===== src/rtl/gray_frame_sequencer.sv =====
// Frame-level controller for the RGB-to-grayscale stage. It gates the converter enable for one
// IMG_W x IMG_H frame and delays pixel coordinates and markers to match the converter output.
module gray_frame_sequencer #(
  parameter int IMG_W = 320,
  parameter int IMG_H = 240,
  parameter int LAT   = 1
) (
  input  logic                     clk,
  input  logic                     rst,
  input  logic                     start_i,
  input  logic                     continuous_i,
  input  logic                     cam_vsync_i,
  input  logic                     cam_valid_i,
  output logic                     conv_en_o,
  output logic                     gray_valid_o,
  output logic [$clog2(IMG_W)-1:0] col_o,
  output logic [$clog2(IMG_H)-1:0] row_o,
  output logic                     eol_o,
  output logic                     eof_o,
  output logic                     busy_o,
  output logic                     frame_done_o,
  output logic                     short_frame_o,
  output logic                     overrun_o
);

  localparam int CW = $clog2(IMG_W);
  localparam int RW = $clog2(IMG_H);

  typedef enum logic [2:0] {IDLE, ARMED, CAPTURE, DRAIN, DONE} state_t;

  state_t        state, state_nxt;
  logic [CW-1:0] col_cnt, col_nxt, acc_col;
  logic [RW-1:0] row_cnt, row_nxt, acc_row;
  logic [2:0]    drain_cnt, drain_nxt;
  logic          accept, acc_eol, acc_eof;
  logic          short_frame_set, overrun_set;

  logic [LAT-1:0] v_sr, eol_sr, eof_sr;
  logic [CW-1:0]  col_sr [LAT];
  logic [RW-1:0]  row_sr [LAT];

  // A vsync inside CAPTURE restarts the frame, so a coincident pixel becomes (0,0).
  always_comb begin
    state_nxt       = state;
    col_nxt         = col_cnt;
    row_nxt         = row_cnt;
    drain_nxt       = drain_cnt;
    accept          = 1'b0;
    acc_col         = col_cnt;
    acc_row         = row_cnt;
    acc_eol         = 1'b0;
    acc_eof         = 1'b0;
    short_frame_set = 1'b0;
    overrun_set     = 1'b0;
    case (state)
      IDLE: begin
        if (start_i) state_nxt = ARMED;
      end
      ARMED: begin
        if (cam_vsync_i) begin
          state_nxt = CAPTURE;
          col_nxt   = '0;
          row_nxt   = '0;
        end
      end
      CAPTURE: begin
        if (cam_vsync_i) begin
          short_frame_set = 1'b1;
          acc_col         = '0;
          acc_row         = '0;
          col_nxt         = '0;
          row_nxt         = '0;
        end
        accept  = cam_valid_i;
        acc_eol = (acc_col == CW'(IMG_W - 1));
        acc_eof = acc_eol && (acc_row == RW'(IMG_H - 1));
        if (accept) begin
          if (acc_eof) begin
            state_nxt = DRAIN;
            drain_nxt = '0;
            col_nxt   = '0;
            row_nxt   = '0;
          end else if (acc_eol) begin
            col_nxt = '0;
            row_nxt = acc_row + RW'(1);
          end else begin
            col_nxt = acc_col + CW'(1);
          end
        end
      end
      DRAIN: begin
        overrun_set = cam_valid_i;
        if (drain_cnt == 3'(LAT - 1)) state_nxt = DONE;
        else drain_nxt = drain_cnt + 3'd1;
      end
      DONE: begin
        state_nxt = continuous_i ? ARMED : IDLE;
      end
      default: state_nxt = IDLE;
    endcase
  end

  assign conv_en_o    = accept;
  assign busy_o       = (state != IDLE);
  assign frame_done_o = (state == DONE);

  // Sticky flags: a set in the same cycle as a start-clear takes priority.
  always_ff @(posedge clk or posedge rst) begin
    if (rst) begin
      state         <= IDLE;
      col_cnt       <= '0;
      row_cnt       <= '0;
      drain_cnt     <= '0;
      short_frame_o <= 1'b0;
      overrun_o     <= 1'b0;
    end else begin
      state     <= state_nxt;
      col_cnt   <= col_nxt;
      row_cnt   <= row_nxt;
      drain_cnt <= drain_nxt;
      if (short_frame_set) short_frame_o <= 1'b1;
      else if (start_i)    short_frame_o <= 1'b0;
      if (overrun_set)     overrun_o <= 1'b1;
      else if (start_i)    overrun_o <= 1'b0;
    end
  end

  // Coordinates only advance with a valid entry so the tail holds the last pixel's position.
  always_ff @(posedge clk or posedge rst) begin
    if (rst) begin
      v_sr   <= '0;
      eol_sr <= '0;
      eof_sr <= '0;
      for (int i = 0; i < LAT; i++) begin
        col_sr[i] <= '0;
        row_sr[i] <= '0;
      end
    end else begin
      for (int i = LAT - 1; i > 0; i--) begin
        v_sr[i]   <= v_sr[i-1];
        eol_sr[i] <= eol_sr[i-1];
        eof_sr[i] <= eof_sr[i-1];
        if (v_sr[i-1]) begin
          col_sr[i] <= col_sr[i-1];
          row_sr[i] <= row_sr[i-1];
        end
      end
      v_sr[0]   <= accept;
      eol_sr[0] <= accept && acc_eol;
      eof_sr[0] <= accept && acc_eof;
      if (accept) begin
        col_sr[0] <= acc_col;
        row_sr[0] <= acc_row;
      end
    end
  end

  assign gray_valid_o = v_sr[LAT-1];
  assign eol_o        = eol_sr[LAT-1];
  assign eof_o        = eof_sr[LAT-1];
  assign col_o        = col_sr[LAT-1];
  assign row_o        = row_sr[LAT-1];

endmodule


===== config.mk =====
export PLATFORM = asap7
export DESIGN_NAME = gray_frame_sequencer
export DESIGN_NICKNAME = d
export VERILOG_FILES = /design/src/rtl/gray_frame_sequencer.sv
export SDC_FILE = /design/constraint.sdc
export NUM_CORES = 1
export LEC_CHECK = 0
export ABC_AREA = 1
export BUFFER_PORTS_ARGS = -buffer_cell BUFx2_ASAP7_75t_R
export CORE_UTILIZATION = 40
export CORNER = BC
export DETAILED_ROUTE_END_ITERATION = 8
export GPL_TIMING_DRIVEN = 0
export PLACE_DENSITY = 0.64
export SLEW_MARGIN = 10
export SYNTH_ARGS = -nofsm -noshare
export SYNTH_HDL_FRONTEND = slang
export SYNTH_SLANG_ARGS = --single-unit

===== constraint.sdc =====
# times in ps, capacitances in fF
create_clock -name clk -period 290 [get_ports clk]
set_input_delay 43.5 -clock clk [delete_from_list [all_inputs] [get_ports clk]]
set_output_delay 43.5 -clock clk [all_outputs]
set_load 1 [all_outputs]

===== asap7_excerpts/config.mk =====
# Some lines of asap7/config.mk
# The design's config.mk overrides what is set with ?=.
export DONT_USE_CELLS          = *x1p*_ASAP7* *xp*_ASAP7*
export DONT_USE_CELLS          += SDF* ICG*
export IO_PLACER_H             ?= M4
export IO_PLACER_V             ?= M5
export PLACE_DENSITY ?= 0.60
export MIN_ROUTING_LAYER       ?= M2
export MIN_CLK_ROUTING_LAYER   ?= M4
export MAX_ROUTING_LAYER       ?= M7

===== asap7_excerpts/tech.lef =====
# Some lines of asap7/lef/asap7_tech_1x_201209.lef
LAYER M1
  TYPE ROUTING ;
  DIRECTION VERTICAL ;
  PITCH 0.036 ;
  WIDTH 0.018 ;
END M1
LAYER M2
  TYPE ROUTING ;
  DIRECTION HORIZONTAL ;
  WIDTH 0.018 ;
  PITCH 0.045 0.036 ;
END M2
LAYER M3
  TYPE ROUTING ;
  DIRECTION VERTICAL ;
  PITCH 0.036 ;
  WIDTH 0.018 ;
END M3
LAYER M4
  TYPE ROUTING ;
  DIRECTION HORIZONTAL ;
  PITCH 0.048 ;
  WIDTH 0.024 ;
END M4
LAYER M5
  TYPE ROUTING ;
  DIRECTION VERTICAL ;
  PITCH 0.048 ;
  WIDTH 0.024 ;
END M5
LAYER M6
  TYPE ROUTING ;
  DIRECTION HORIZONTAL ;
  PITCH 0.064 ;
  WIDTH 0.032 ;
END M6
LAYER M7
  TYPE ROUTING ;
  DIRECTION VERTICAL ;
  PITCH 0.064 ;
  WIDTH 0.032 ;
  TYPE ROUTING ;
  DIRECTION VERTICAL ;
END M7
# Some lines of asap7/lef/asap7sc7p5t_28_R_1x_220121a.lef
SITE asap7sc7p5t
  CLASS CORE ;
  SIZE 0.054 BY 0.270 ;
END asap7sc7p5t

===== asap7_excerpts/setRC.tcl =====
# Some lines of asap7/setRC.tcl
# Resistance in kohm and capacitance in fF, per um of wire. Final timing uses extracted values instead.
set_layer_rc -layer M2 -resistance 4.62311E-02 -capacitance 1.84542E-01
set_layer_rc -layer M3 -resistance 3.63251E-02 -capacitance 1.53955E-01
set_layer_rc -layer M4 -resistance 2.03083E-02 -capacitance 1.89434E-01
set_layer_rc -layer M5 -resistance 1.93005E-02 -capacitance 1.71593E-01
set_layer_rc -layer M6 -resistance 1.18619E-02 -capacitance 1.76146E-01
set_layer_rc -layer M7 -resistance 1.25311E-02 -capacitance 1.47030E-01
set_wire_rc -signal -resistance 3.23151E-02 -capacitance 1.73323E-01
set_wire_rc -clock -resistance 5.13971E-02 -capacitance 1.44549E-01

===== asap7_excerpts/cells.lib =====
/* Excerpt of the cell library that the flow read, with its values unchanged. Cells: for some kinds
   of gate, the type with the most instances after synthesis of run 1. Some cells of the worst setup
   path after layout of run 1 are included. Delay tables are given for some arcs of that path, cut
   to the rows and columns near its slews and loads. The other tables are samples, cut to their
   first index points. All files have the units and conditions of the first. Other cells, attributes
   and tables are omitted. */
/* asap7/lib/NLDM/asap7sc7p5t_INVBUF_RVT_FF_nldm_220122.lib.gz */
library (asap7sc7p5t_INVBUF_RVT_FF_nldm_211120) {
  delay_model : table_lookup;
  capacitive_load_unit (1,ff);
  leakage_power_unit : "1pW";
  time_unit : "1ps";
  voltage_unit : "1V";
  nom_temperature : 0;
  nom_voltage : 0.77;
  operating_conditions (PVT_0P77V_0C) {
    process : 1;
    temperature : 0;
    voltage : 0.77;
  }
  lu_table_template (delay_template_7x7_x1) {
    variable_1 : input_net_transition;
    variable_2 : total_output_net_capacitance;
  }
  cell (BUFx2_ASAP7_75t_R) {
    area : 0.0729;
    pin (Y) {
      direction : output;
      function : "A";
      max_capacitance : 92.16;
      timing () {
        related_pin : "A";
        timing_sense : positive_unate;
        timing_type : combinational;
        cell_rise (delay_template_7x7_x1) {
          index_1 ("20, 40");
          index_2 ("1.44, 2.88");
          values ( \
            "17.1077, 19.4002", \
            "20.8177, 23.184" \
          );
        }
      }
    }
    pin (A) {
      direction : input;
      capacitance : 0.577042;
    }
  }
  cell (BUFx3_ASAP7_75t_R) {
    area : 0.08748;
    pin (Y) {
      direction : output;
      function : "A";
      max_capacitance : 92.16;
      timing () {
        related_pin : "A";
        timing_sense : positive_unate;
        timing_type : combinational;
        cell_rise (delay_template_7x7_x1) {
          index_1 ("10, 20, 40");
          index_2 ("5.76, 11.52, 23.04");
          values ( \
            "17.6644, 22.9715, 33.2555", \
            "20.3944, 25.6585, 35.9459", \
            "24.0605, 29.4169, 39.6587" \
          );
        }
      }
    }
    pin (A) {
      direction : input;
      capacitance : 0.693513;
    }
  }
  cell (INVx1_ASAP7_75t_R) {
    area : 0.04374;
    leakage_power () {
      value : 32.6162;
    }
    pin (Y) {
      direction : output;
      function : "!A";
      max_capacitance : 46.08;
    }
    pin (A) {
      direction : input;
      capacitance : 0.683716;
    }
  }
}
/* asap7/lib/NLDM/asap7sc7p5t_SIMPLE_RVT_FF_nldm_211120.lib.gz */
library (asap7sc7p5t_SIMPLE_RVT_FF_nldm_250407) {
  lu_table_template (delay_template_7x7) {
    variable_1 : input_net_transition;
    variable_2 : total_output_net_capacitance;
  }
  cell (AND2x2_ASAP7_75t_R) {
    area : 0.08748;
    pin (Y) {
      direction : output;
      function : "(A * B)";
      max_capacitance : 92.16;
      timing () {
        related_pin : "A";
        timing_sense : positive_unate;
        timing_type : combinational;
        cell_rise (delay_template_7x7) {
          index_1 ("20, 40");
          index_2 ("2.88, 5.76, 11.52");
          values ( \
            "19.9057, 24.2429, 32.1739", \
            "22.4671, 26.8813, 34.9042" \
          );
        }
      }
    }
    pin (A) {
      direction : input;
      capacitance : 0.565527;
    }
    pin (B) {
      direction : input;
      capacitance : 0.577011;
    }
  }
  cell (AND3x1_ASAP7_75t_R) {
    area : 0.08748;
    pin (Y) {
      direction : output;
      function : "(A * B * C)";
      max_capacitance : 46.08;
      timing () {
        related_pin : "A";
        timing_sense : positive_unate;
        timing_type : combinational;
        cell_rise (delay_template_7x7) {
          index_1 ("10, 20, 40");
          index_2 ("1.44, 2.88, 5.76, 11.52");
          values ( \
            "19.9042, 24.3472, 32.3537, 47.6155", \
            "22.4517, 26.9087, 34.9106, 50.1874", \
            "25.891, 30.4629, 38.6268, 53.9673" \
          );
        }
      }
    }
    pin (A) {
      direction : input;
      capacitance : 0.653322;
    }
    pin (B) {
      direction : input;
      capacitance : 0.612447;
    }
    pin (C) {
      direction : input;
      capacitance : 0.645417;
    }
  }
  cell (NAND2x1_ASAP7_75t_R) {
    area : 0.08748;
    cell_leakage_power : 73.0228;
    leakage_power () {
      value : 73.0228;
    }
    pin (Y) {
      direction : output;
      function : "(!A) + (!B)";
      max_capacitance : 46.08;
    }
    pin (A) {
      direction : input;
      capacitance : 1.07898;
    }
    pin (B) {
      direction : input;
      capacitance : 1.08055;
    }
  }
}
/* asap7/lib/NLDM/asap7sc7p5t_SEQ_RVT_FF_nldm_220123.lib */
library (asap7sc7p5t_SEQ_RVT_FF_nldm_220123) {
  lu_table_template (delay_template_7x7) {
    variable_1 : input_net_transition;
    variable_2 : total_output_net_capacitance;
  }
  power_lut_template (passive_power_template_7x1) {
    variable_1 : input_transition_time;
  }
  cell (DFFASRHQNx1_ASAP7_75t_R) {
    area : 0.37908;
    leakage_power () {
      value : 190.671;
    }
    pin (QN) {
      direction : output;
      function : "IQN";
      max_capacitance : 46.08;
      timing () {
        related_pin : "CLK";
        timing_sense : non_unate;
        timing_type : rising_edge;
        cell_rise (delay_template_7x7) {
          index_1 ("20, 40");
          index_2 ("1.44, 2.88, 5.76, 11.52");
          values ( \
            "44.7092, 50.5411, 60.2201, 76.7139", \
            "48.6359, 54.4694, 64.1477, 80.6348" \
          );
        }
      }
    }
    pin (CLK) {
      direction : input;
      capacitance : 0.503152;
      internal_power () {
        when : "(!D * !RESETN * !SETN * !QN)";
        rise_power (passive_power_template_7x1) {
          index_1 ("5, 10, 20");
          values ( \
            "0.3345, 0.32966, 0.324972" \
          );
        }
      }
    }
    pin (D) {
      direction : input;
      capacitance : 0.623429;
    }
    pin (RESETN) {
      direction : input;
      capacitance : 0.802909;
    }
    pin (SETN) {
      direction : input;
      capacitance : 1.16446;
    }
    ff (IQN,IQNN) {
      clear : "!SETN";
      clocked_on : "CLK";
      next_state : "!D";
      preset : "!RESETN";
    }
  }
}

# == Word level (Yosys, flattened, before mapping) ==
# Cells that the tools add are included.
# totals
register_bits,45
in_bits,6
out_inout_bits,25
wordCells,72
# op_classes
n_addsub,3
eq_ne,12
n_mux,34
n_reduce_logical,12
# op_table
op,count
9-bit 2-to-1 mux,6
8-bit 2-to-1 mux,6
3-bit 2-to-1 mux,8
9-bit case mux with 2 select lines,1
8-bit case mux with 2 select lines,1
3-bit case mux with 5 select lines,1
2-bit != test (second input constant),6
1-bit 2-to-1 mux,10
9-bit by 1-bit adder with 9-bit output (second input constant),1
9-bit equality test (second input constant),1
8-bit by 1-bit adder with 8-bit output (second input constant),1
8-bit equality test (second input constant),1
2-bit nonzero test,4
3-bit by 2-bit equality test with 1-bit output (second input constant),2
3-bit zero test,2
3-bit case mux with 2 select lines,1
5-bit AND reduction,1
4-bit AND reduction,1
3-bit by 1-bit adder with 3-bit output (second input constant),1
3-bit by 1-bit equality test with 1-bit output (second input constant),1
3-bit equality test (second input constant),1
1-bit logical AND,3
3-bit nonzero test,1

# == Depth between registers and ports, before layout ==
# Gate-level depths: netlist of run 1.
# depth
word_depth,7
mapped_depth,9
ltp_nobuf,8

# == Worst setup path before layout of run 1 ==
# No wires, ideal clock.
# synth_path
path_type,reg-to-reg
from,register state[1]
to,register col_cnt[2]
t_arrival_ps,171.5
path_slack_ps,103.4
stages_incl_launch_ff,8
n_path_buf,0
period_less_slack_ps,186.6
path_cell_list,DFFASRHQNx1 INVx2 AND3x2 NAND2x2 NOR2x1 AND3x1 NAND2x1 OAI21x1
# synth_between
elab_chain_len,2
word_cells_on_any_way,4
classes_between,2 x eq/ne; 1 x mux; 1 x reduce/logical
# synth_lines
element,line,source
start: declaration,31,"state_t state, state_nxt;"
start signal: assignment,117,state <= state_nxt;
3-bit by 2-bit equality test with 1-bit output or 3-bit by 1-bit equality test with 1-bit output (tied branches),55,case (state)
9-bit case mux with 2 select lines or 2-bit nonzero test (tied branches),n/a,
end signal: assignment,118,col_cnt <= col_nxt;
end: declaration,32,"logic [CW-1:0] col_cnt, col_nxt, acc_col;"
# Several ways; a longest one is shown, not always the timed one.
# A chain may end at the register's enable or synchronous reset.

# == Worst setup path in the final report of run 1 ==
# layout_path
from,register state[0]
to,output conv_en_o
# layout_between
elab_chain_len,2
# layout_lines
element,line,source
3-bit by 2-bit equality test with 1-bit output,55,
1-bit 2-to-1 mux,55,
end: declaration,14,"output logic conv_en_o,"
# Every way passes these cells.

# == Cells and area after synthesis of run 1, for the excerpt's cell types ==
# synth_cells_by_type
cell,count,total_area_um2
INVx1,50,2.187
DFFASRHQNx1,45,17.059
NAND2x1,34,2.974
AND3x1,13,1.137
AND2x2,6,0.525
BUFx2,3,0.219
BUFx3,2,0.175
other types (25),123,13.836
total,276,38.112

# == Worst setup path after layout of run 1, arc by arc ==
# Loads are pin plus wire capacitance. Wire resistance can move a delay away from a plain table lookup.
# layout_launch
path_type,reg-to-output
launch_clk_at_ps,41.5
# layout_arcs
cell,pins,edge_in_out,input_wire_delay_ps,input_transition_ps,load_fF,arc_delay_ps,out_arrival_ps
DFFASRHQNx1,CLK -> QN,rise -> rise,0.0,31.8,4.54,58.0,99.5
AND2x2,A -> Y,rise -> rise,0.7,38.8,4.56,24.7,124.9
AND3x1,A -> Y,rise -> rise,0.3,18.7,3.33,27.7,152.9
BUFx3,A -> Y,rise -> rise,0.3,24.8,10.69,24.8,178.0
BUFx3,A -> Y,rise -> rise,2.3,27.1,9.64,24.5,204.9
BUFx2,A -> Y,rise -> rise,0.4,24.1,1.14,17.4,222.6
# layout_path_end
t_arrival_ps,222.8
required_ps,246.5
path_slack_ps,23.7

==> flow_summary.json, run 1 <==
{
  "status": "completed",
  "cts_buffers": 5,
  "post-route-period-util_pct": 91.8,
  "ys_types": 32,
  "fp.dieH_um": 11.8,
  "clk-insertion-delay-late_ps": 42,
  "hold_viol_final": 0,
  "routed_wl_um": 674,
  "row_count": 35,
  "netlist.area_leader.share_pct": 44.8,
  "synth_top_area_cell": "DFFASRHQNx1",
  "worstHoldPathType": "input pin to asynchronous set/reset pin",
  "place.gp.congestion": 0.527,
  "maxCapViolations": 0,
  "cts_resized": 0,
  "syn_area_um2": 38.1,
  "start_util_pct": 41.5,
  "dp_cells": 420,
  "skew_ps": 3.99,
  "slowest_stage": "DFFASRHQNx1",
  "core_area_um2": 91.9,
  "path_max_fanout": 11,
  "max_freq_mhz": 3760,
  "ys_warn_count": 1,
  "timing_worst_slew_pin_value_ps": 85.8,
  "netlist_instances": 276,
  "yosysSeqAreaShare_pct": 44.8,
  "cts_tree": "built",
  "crit_type": "flip-flop to output port",
  "ant_nets": 0,
  "ir_worst_vdd_uv": 3700,
  "layout_common_cells": "50 x INVx1, 45 x DFFASRHQNx1, 45 x TIEHIx1",
  "viasPerCell": 5.76,
  "numPortBuffers": 30,
  "power_density_mw_per_mm2": 16500,
  "chipWidth_um": 11.8,
  "final_cells": 430,
  "p_leak_nw": 21.2,
  "grt_usage_pct": 6.33,
  "hold_buffers": 0,
  "slowest_delay_ps": 58,
  "worstSetupStartpointType": "flip-flop",
  "final_nets": 365,
  "synth_area_per_cell_um2": 0.138,
  "crit_required_ps": 247,
  "dp_hpwl_um": 502,
  "grt_pass1_wl_um": 1130,
  "max-slew-margin-rel_pct": 73.2,
  "n_antenna_cell": 0,
  "drive_gt1_share_pct": 22.2,
  "ioPinCount": 31,
  "clock_path_buffers": 2,
  "fin_crit_ps": 266,
  "end_kind": "output port",
  "num-fill-cells": 522,
  "crit_family": "buffers and inverters",
  "cts_root_buf": "BUFx2",
  "rsz0062_at_grt": "false",
  "finalMaxSlewViolations": 0,
  "grt_max_degree": 46,
  "ys_seq_elements": 45,
  "fin_tns_setup_ps": 0,
  "drc": 0,
  "avgRoutedWirePerCell_um": 1.57,
  "crit_top_cell": "BUFx3",
  "layout_commonest_cell": "INVx1",
  "first_pass_iters": 3,
  "clock_sinks": 45,
  "first_global_vias": 2438,
  "drtIter0Drc": 41,
  "cts_setup_buffers": 0,
  "die_area_um2": 138,
  "cp_cell_sequence": "AND2x2, AND3x1, BUFx3, BUFx3, BUFx2",
  "worst-path-buf-inv": 3,
  "vias": 2477,
  "cts-htree-levels": 2,
  "overflow": 0,
  "path_clk_slew_ps": 32,
  "yosys-top-cells-area": "DFFASRHQNx1 45%, NAND2x1 7.8%, NOR2x1 7.3%",
  "arrival_ps": 223,
  "setup_viol": 0,
  "syn_to_final_growth_pct": 18.9
}
## power breakdown
part	switching [mW]	total, mW	leakage [nW]	internal, mW
Sequential	0.0367	0.262	4.63	0.226
Combinational	0.222	0.370	16.2	0.148
Clock	0.0813	0.114	0.391	0.0331
## layout make-up
cell class | count | area [um^2] | area share [%]
sequential | 45 | 17.1 | 37.6
timing repair buffer | 32 | 2.62 | 5.79
buffer | 7 | 0.802 | 1.77
clock inverter | 2 | 0.175 | 0.386
multi-input combinational | 171 | 17.9 | 39.5
inverter | 52 | 2.30 | 5.08
clock buffer | 6 | 0.437 | 0.965
tie | 45 | 1.97 | 4.34
tap | 70 | 2.04 | 4.50
## layer usage
metal	track usage, %	up-vias	wire length, um
M1	-	981	-
M2	14.9	1393	285
M3	12.6	87	321
M4	2.31	16	53
M5	1.21	0	14
M6	0	0	0
M7	0	-	0
## worst paths after layout
kind                           from       endpoint  slack [ps]  cells after the start
min in group clk            start_i  short_frame_o          17                      3
setup reg to reg           state[1]     col_cnt[2]          76                      7
setup / recovery           state[0]      conv_en_o          24                      5
hold / removal                  rst       col_o[3]          14                      2
max in group asynchronous       rst     row_cnt[4]         214                      3
hold reg to reg            row_o[3]       row_o[3]          38                      1
## sequential cells by signal, summed over array words and instances, names as in the netlist
name	count
short_frame_o	1
row_o	8
eof_o	1
row_cnt	8
gray_valid_o	1
drain_cnt	3
col_o	9
state	3
col_cnt	9
overrun_o	1
eol_o	1
## through the flow
step | utilization [%] | hold slack, ps | setup slack, ps | power [mW] | instance area, um^2
after floorplan | - | 37.0 | 103 | 0.568 | 40.0
after global placement | 48.2 | 38.2 | 72.3 | 0.636 | 44.3
after detailed placement | 48.2 | 38.4 | 73.1 | 0.639 | 44.3
after CTS | 48.9 | 15.4 | 21.9 | 0.753 | 44.9
after global routing | 49.3 | 12.5 | 14.5 | 0.782 | 45.3
final | 49.3 | 13.9 | 23.7 | 0.747 | 45.3
## cells by family after synthesis
kind of cell | after synthesis | share of synthesized area (%)
DFF | 45 | 44.8
AOI/OAI and AO/OA | 54 | 15.3
and+or+nand+nor | 109 | 28.3
buffers and inverters | 59 | 8.15
xor gates and xnor gates | 8 | 3.37
other | 1 | 0.115
## synth_stat cells, drive strengths merged
library cell / count
INV: 52
DFFASRHQN: 45
NAND2: 38
NOR2: 35
AO21: 19
OAI21: 15
AND3: 14
AND2: 7
AO22: 7
BUF: 7
AOI21: 6
XOR2: 6
NOR3: 5
OA21: 4
NAND3: 3
OR2: 3
AND4: 2
AOI22: 2
XNOR2: 2
AO32: 1
OR3: 1
OR4: 1
TIEHI: 1
Power figures use the tool's default switching activity.
==> run 2: changes to the inputs <==
- BUFFER_PORTS_ARGS: -buffer_cell BUFx2_ASAP7_75t_R -> -buffer_cell BUFx4_ASAP7_75t_R
- CORE_UTILIZATION: 40 -> 59
- PLACE_DENSITY: 0.64 -> 0.85
- SLEW_MARGIN: 10 -> 20
==> run 2 against run 1 <==
Compared with the run above:
- via count increased by 1.5%
- combinational power increased by 5.7%
- utilization increased by 23 points
- clock-buffer cell count unchanged
- die area decreased by 27%
- clock skew increased by 0.86 ps
- sequential power about the same
- first-iteration DRC count increased by 12%
- non-clock buffer count decreased by 2
- global-route usage increased by 2.2 points
- clock power increased by 7%
- wire length decreased by 2.5%
- largest cell class unchanged
- highest routed layer unchanged
==> flow_summary.json, run 2 (synthesis results as in run 1) <==
{
  "rr_endpoint": "col_cnt[2]",
  "power_uw": 775,
  "first_pass_iters": 2,
  "crit_top_cell": "BUFx3",
  "avgRoutedWirePerCell_um": 1.58,
  "cp_cell_sequence": "AND2x2, AND3x1, BUFx3, BUFx3, BUFx4",
  "cts_buffers": 5,
  "overflow": 0,
  "rsz0062_at_grt": "false",
  "finalMaxSlewViolations": 0,
  "grt_usage_pct": 8.48,
  "n_antenna_cell": 0,
  "die_area_um2": 101,
  "crit_required_ps": 247,
  "ioPinCount": 31,
  "worstHoldPathType": "input pin to flip-flop",
  "worstSetupStartpointType": "flip-flop",
  "cts_root_buf": "BUFx2",
  "final_nets": 363,
  "regToRegSetupSlack_ps": 78,
  "setup_viol": 0,
  "hold_viol_final": 0,
  "holdPathStages": 3,
  "start_util_pct": 60.9,
  "cts-htree-levels": 2,
  "layout_common_cells": "49 x INVx1, 45 x DFFASRHQNx1, 45 x TIEHIx1",
  "post-route-period-util_pct": 92.4,
  "power_density_mw_per_mm2": 17000,
  "reg2reg_depth": 7,
  "viasPerCell": 6.04,
  "rr_startpoint": "state[1]",
  "hold_path_startpoint": "start_i",
  "row_count": 29,
  "fp.dieH_um": 10.0,
  "routed_wl_um": 657,
  "core_area_um2": 62.6,
  "clock_path_buffers": 2,
  "path_clk_slew_ps": 29,
  "drc": 0,
  "clk-insertion-delay-late_ps": 42,
  "max_freq_mhz": 3730,
  "chipWidth_um": 10.0,
  "timing_worst_slew_pin_value_ps": 150,
  "regArea_um2": 17.1,
  "maxCapViolations": 0,
  "status": "completed",
  "vias": 2513,
  "end_kind": "output port",
  "ant_nets": 0,
  "drive_gt1_share_pct": 22.1,
  "crit_type": "flip-flop to output port",
  "slowest_stage": "DFFASRHQNx1",
  "fin_tns_setup_ps": 0,
  "slowest_delay_ps": 57,
  "hold_path_end": "short_frame_o",
  "syn_to_final_growth_pct": 19.4,
  "cts_setup_buffers": 0,
  "grt_max_degree": 46,
  "max-slew-margin-rel_pct": 53.3,
  "wl_m4_um": 58,
  "hold_buffers": 0,
  "fin_crit_ps": 268,
  "arrival_ps": 224,
  "first_global_vias": 2372,
  "num-fill-cells": 336,
  "dr_wl_m3_um": 331,
  "grt_pass1_wl_um": 1100,
  "cts_resized": 0,
  "drtIter0Drc": 46,
  "layout_commonest_cell": "INVx1",
  "ir_worst_vdd_uv": 4280,
  "path_max_fanout": 11,
  "drt-m2-wl_um": 254,
  "numPortBuffers": 30,
  "p_leak_nw": 22.0,
  "multi_input_area_um2": 17.9,
  "skew_ps": 4.85,
  "clock_sinks": 45,
  "highest_layer": "M5",
  "dp_hpwl_um": 497,
  "place.gp.congestion": 0.552,
  "cts_tree": "built"
}
## run 2: cell types whose count changed in the layout (fill, tap and decap cells not counted), sizes merged
| cell | change |
|---|---|
| BUF | -2 |
## run 2: worst max-delay path by stage
stage          cells after the start  slack, ps    endpoint      from
2_1_floorplan                      7        103  col_cnt[2]  state[1]
3_3_place_gp                       5         72   conv_en_o  state[0]
3_5_place_dp                       5         71   conv_en_o  state[0]
4_1_cts                            5         23   conv_en_o  state[0]
5_1_grt                            5         14   conv_en_o  state[0]
6_report                           5         22   conv_en_o  state[0]
## run 2: per-stage QoR
stage          utilization (%)  setup slack (ps)  hold slack [ps]  cell area, um^2  instances
4_1_cts                   72.7              22.7             22.0             45.5        416
6_report                  72.7              22.1             23.2             45.5        416
5_1_grt                   72.7              14.3             20.4             45.5        416
2_1_floorplan                -               103             37.0             40.0        320
3_3_place_gp              71.6              71.5             38.2             44.8        408
3_5_place_dp              71.6              71.4             38.8             44.8        408
## run 2: worst max-delay path, delay by kind of cell, from the launching register on
kind,cells,cell delay (ps)
simple gates,2,52
buf+inv,3,72
flops,1,57
## run 2: routing by layer
metal | global-route usage (%) | vias up
M1 | - | 977
M2 | 19.6 | 1386
M3 | 17.3 | 132
M4 | 2.61 | 18
M5 | 1.83 | 0
M6 | 0 | 0
M7 | 0 | -
## run 2: cell type report
type | count | area share, %
buffer | 7 | 1.76
clock buffer | 6 | 1.19
clock inverter | 2 | 0.352
inverter | 52 | 5.09
multi-input combinational | 171 | 39.3
sequential | 45 | 37.5
tap | 58 | 3.72
tie | 45 | 4.33
timing repair buffer | 30 | 6.73
## run 2: where the power goes
part | switching [mW] | internal [mW] | leakage (nW) | total [mW]
combinational | 0.224 | 0.166 | 16.9 | 0.391
clock | 0.0790 | 0.0434 | 0.484 | 0.122
sequential | 0.0364 | 0.226 | 4.63 | 0.262
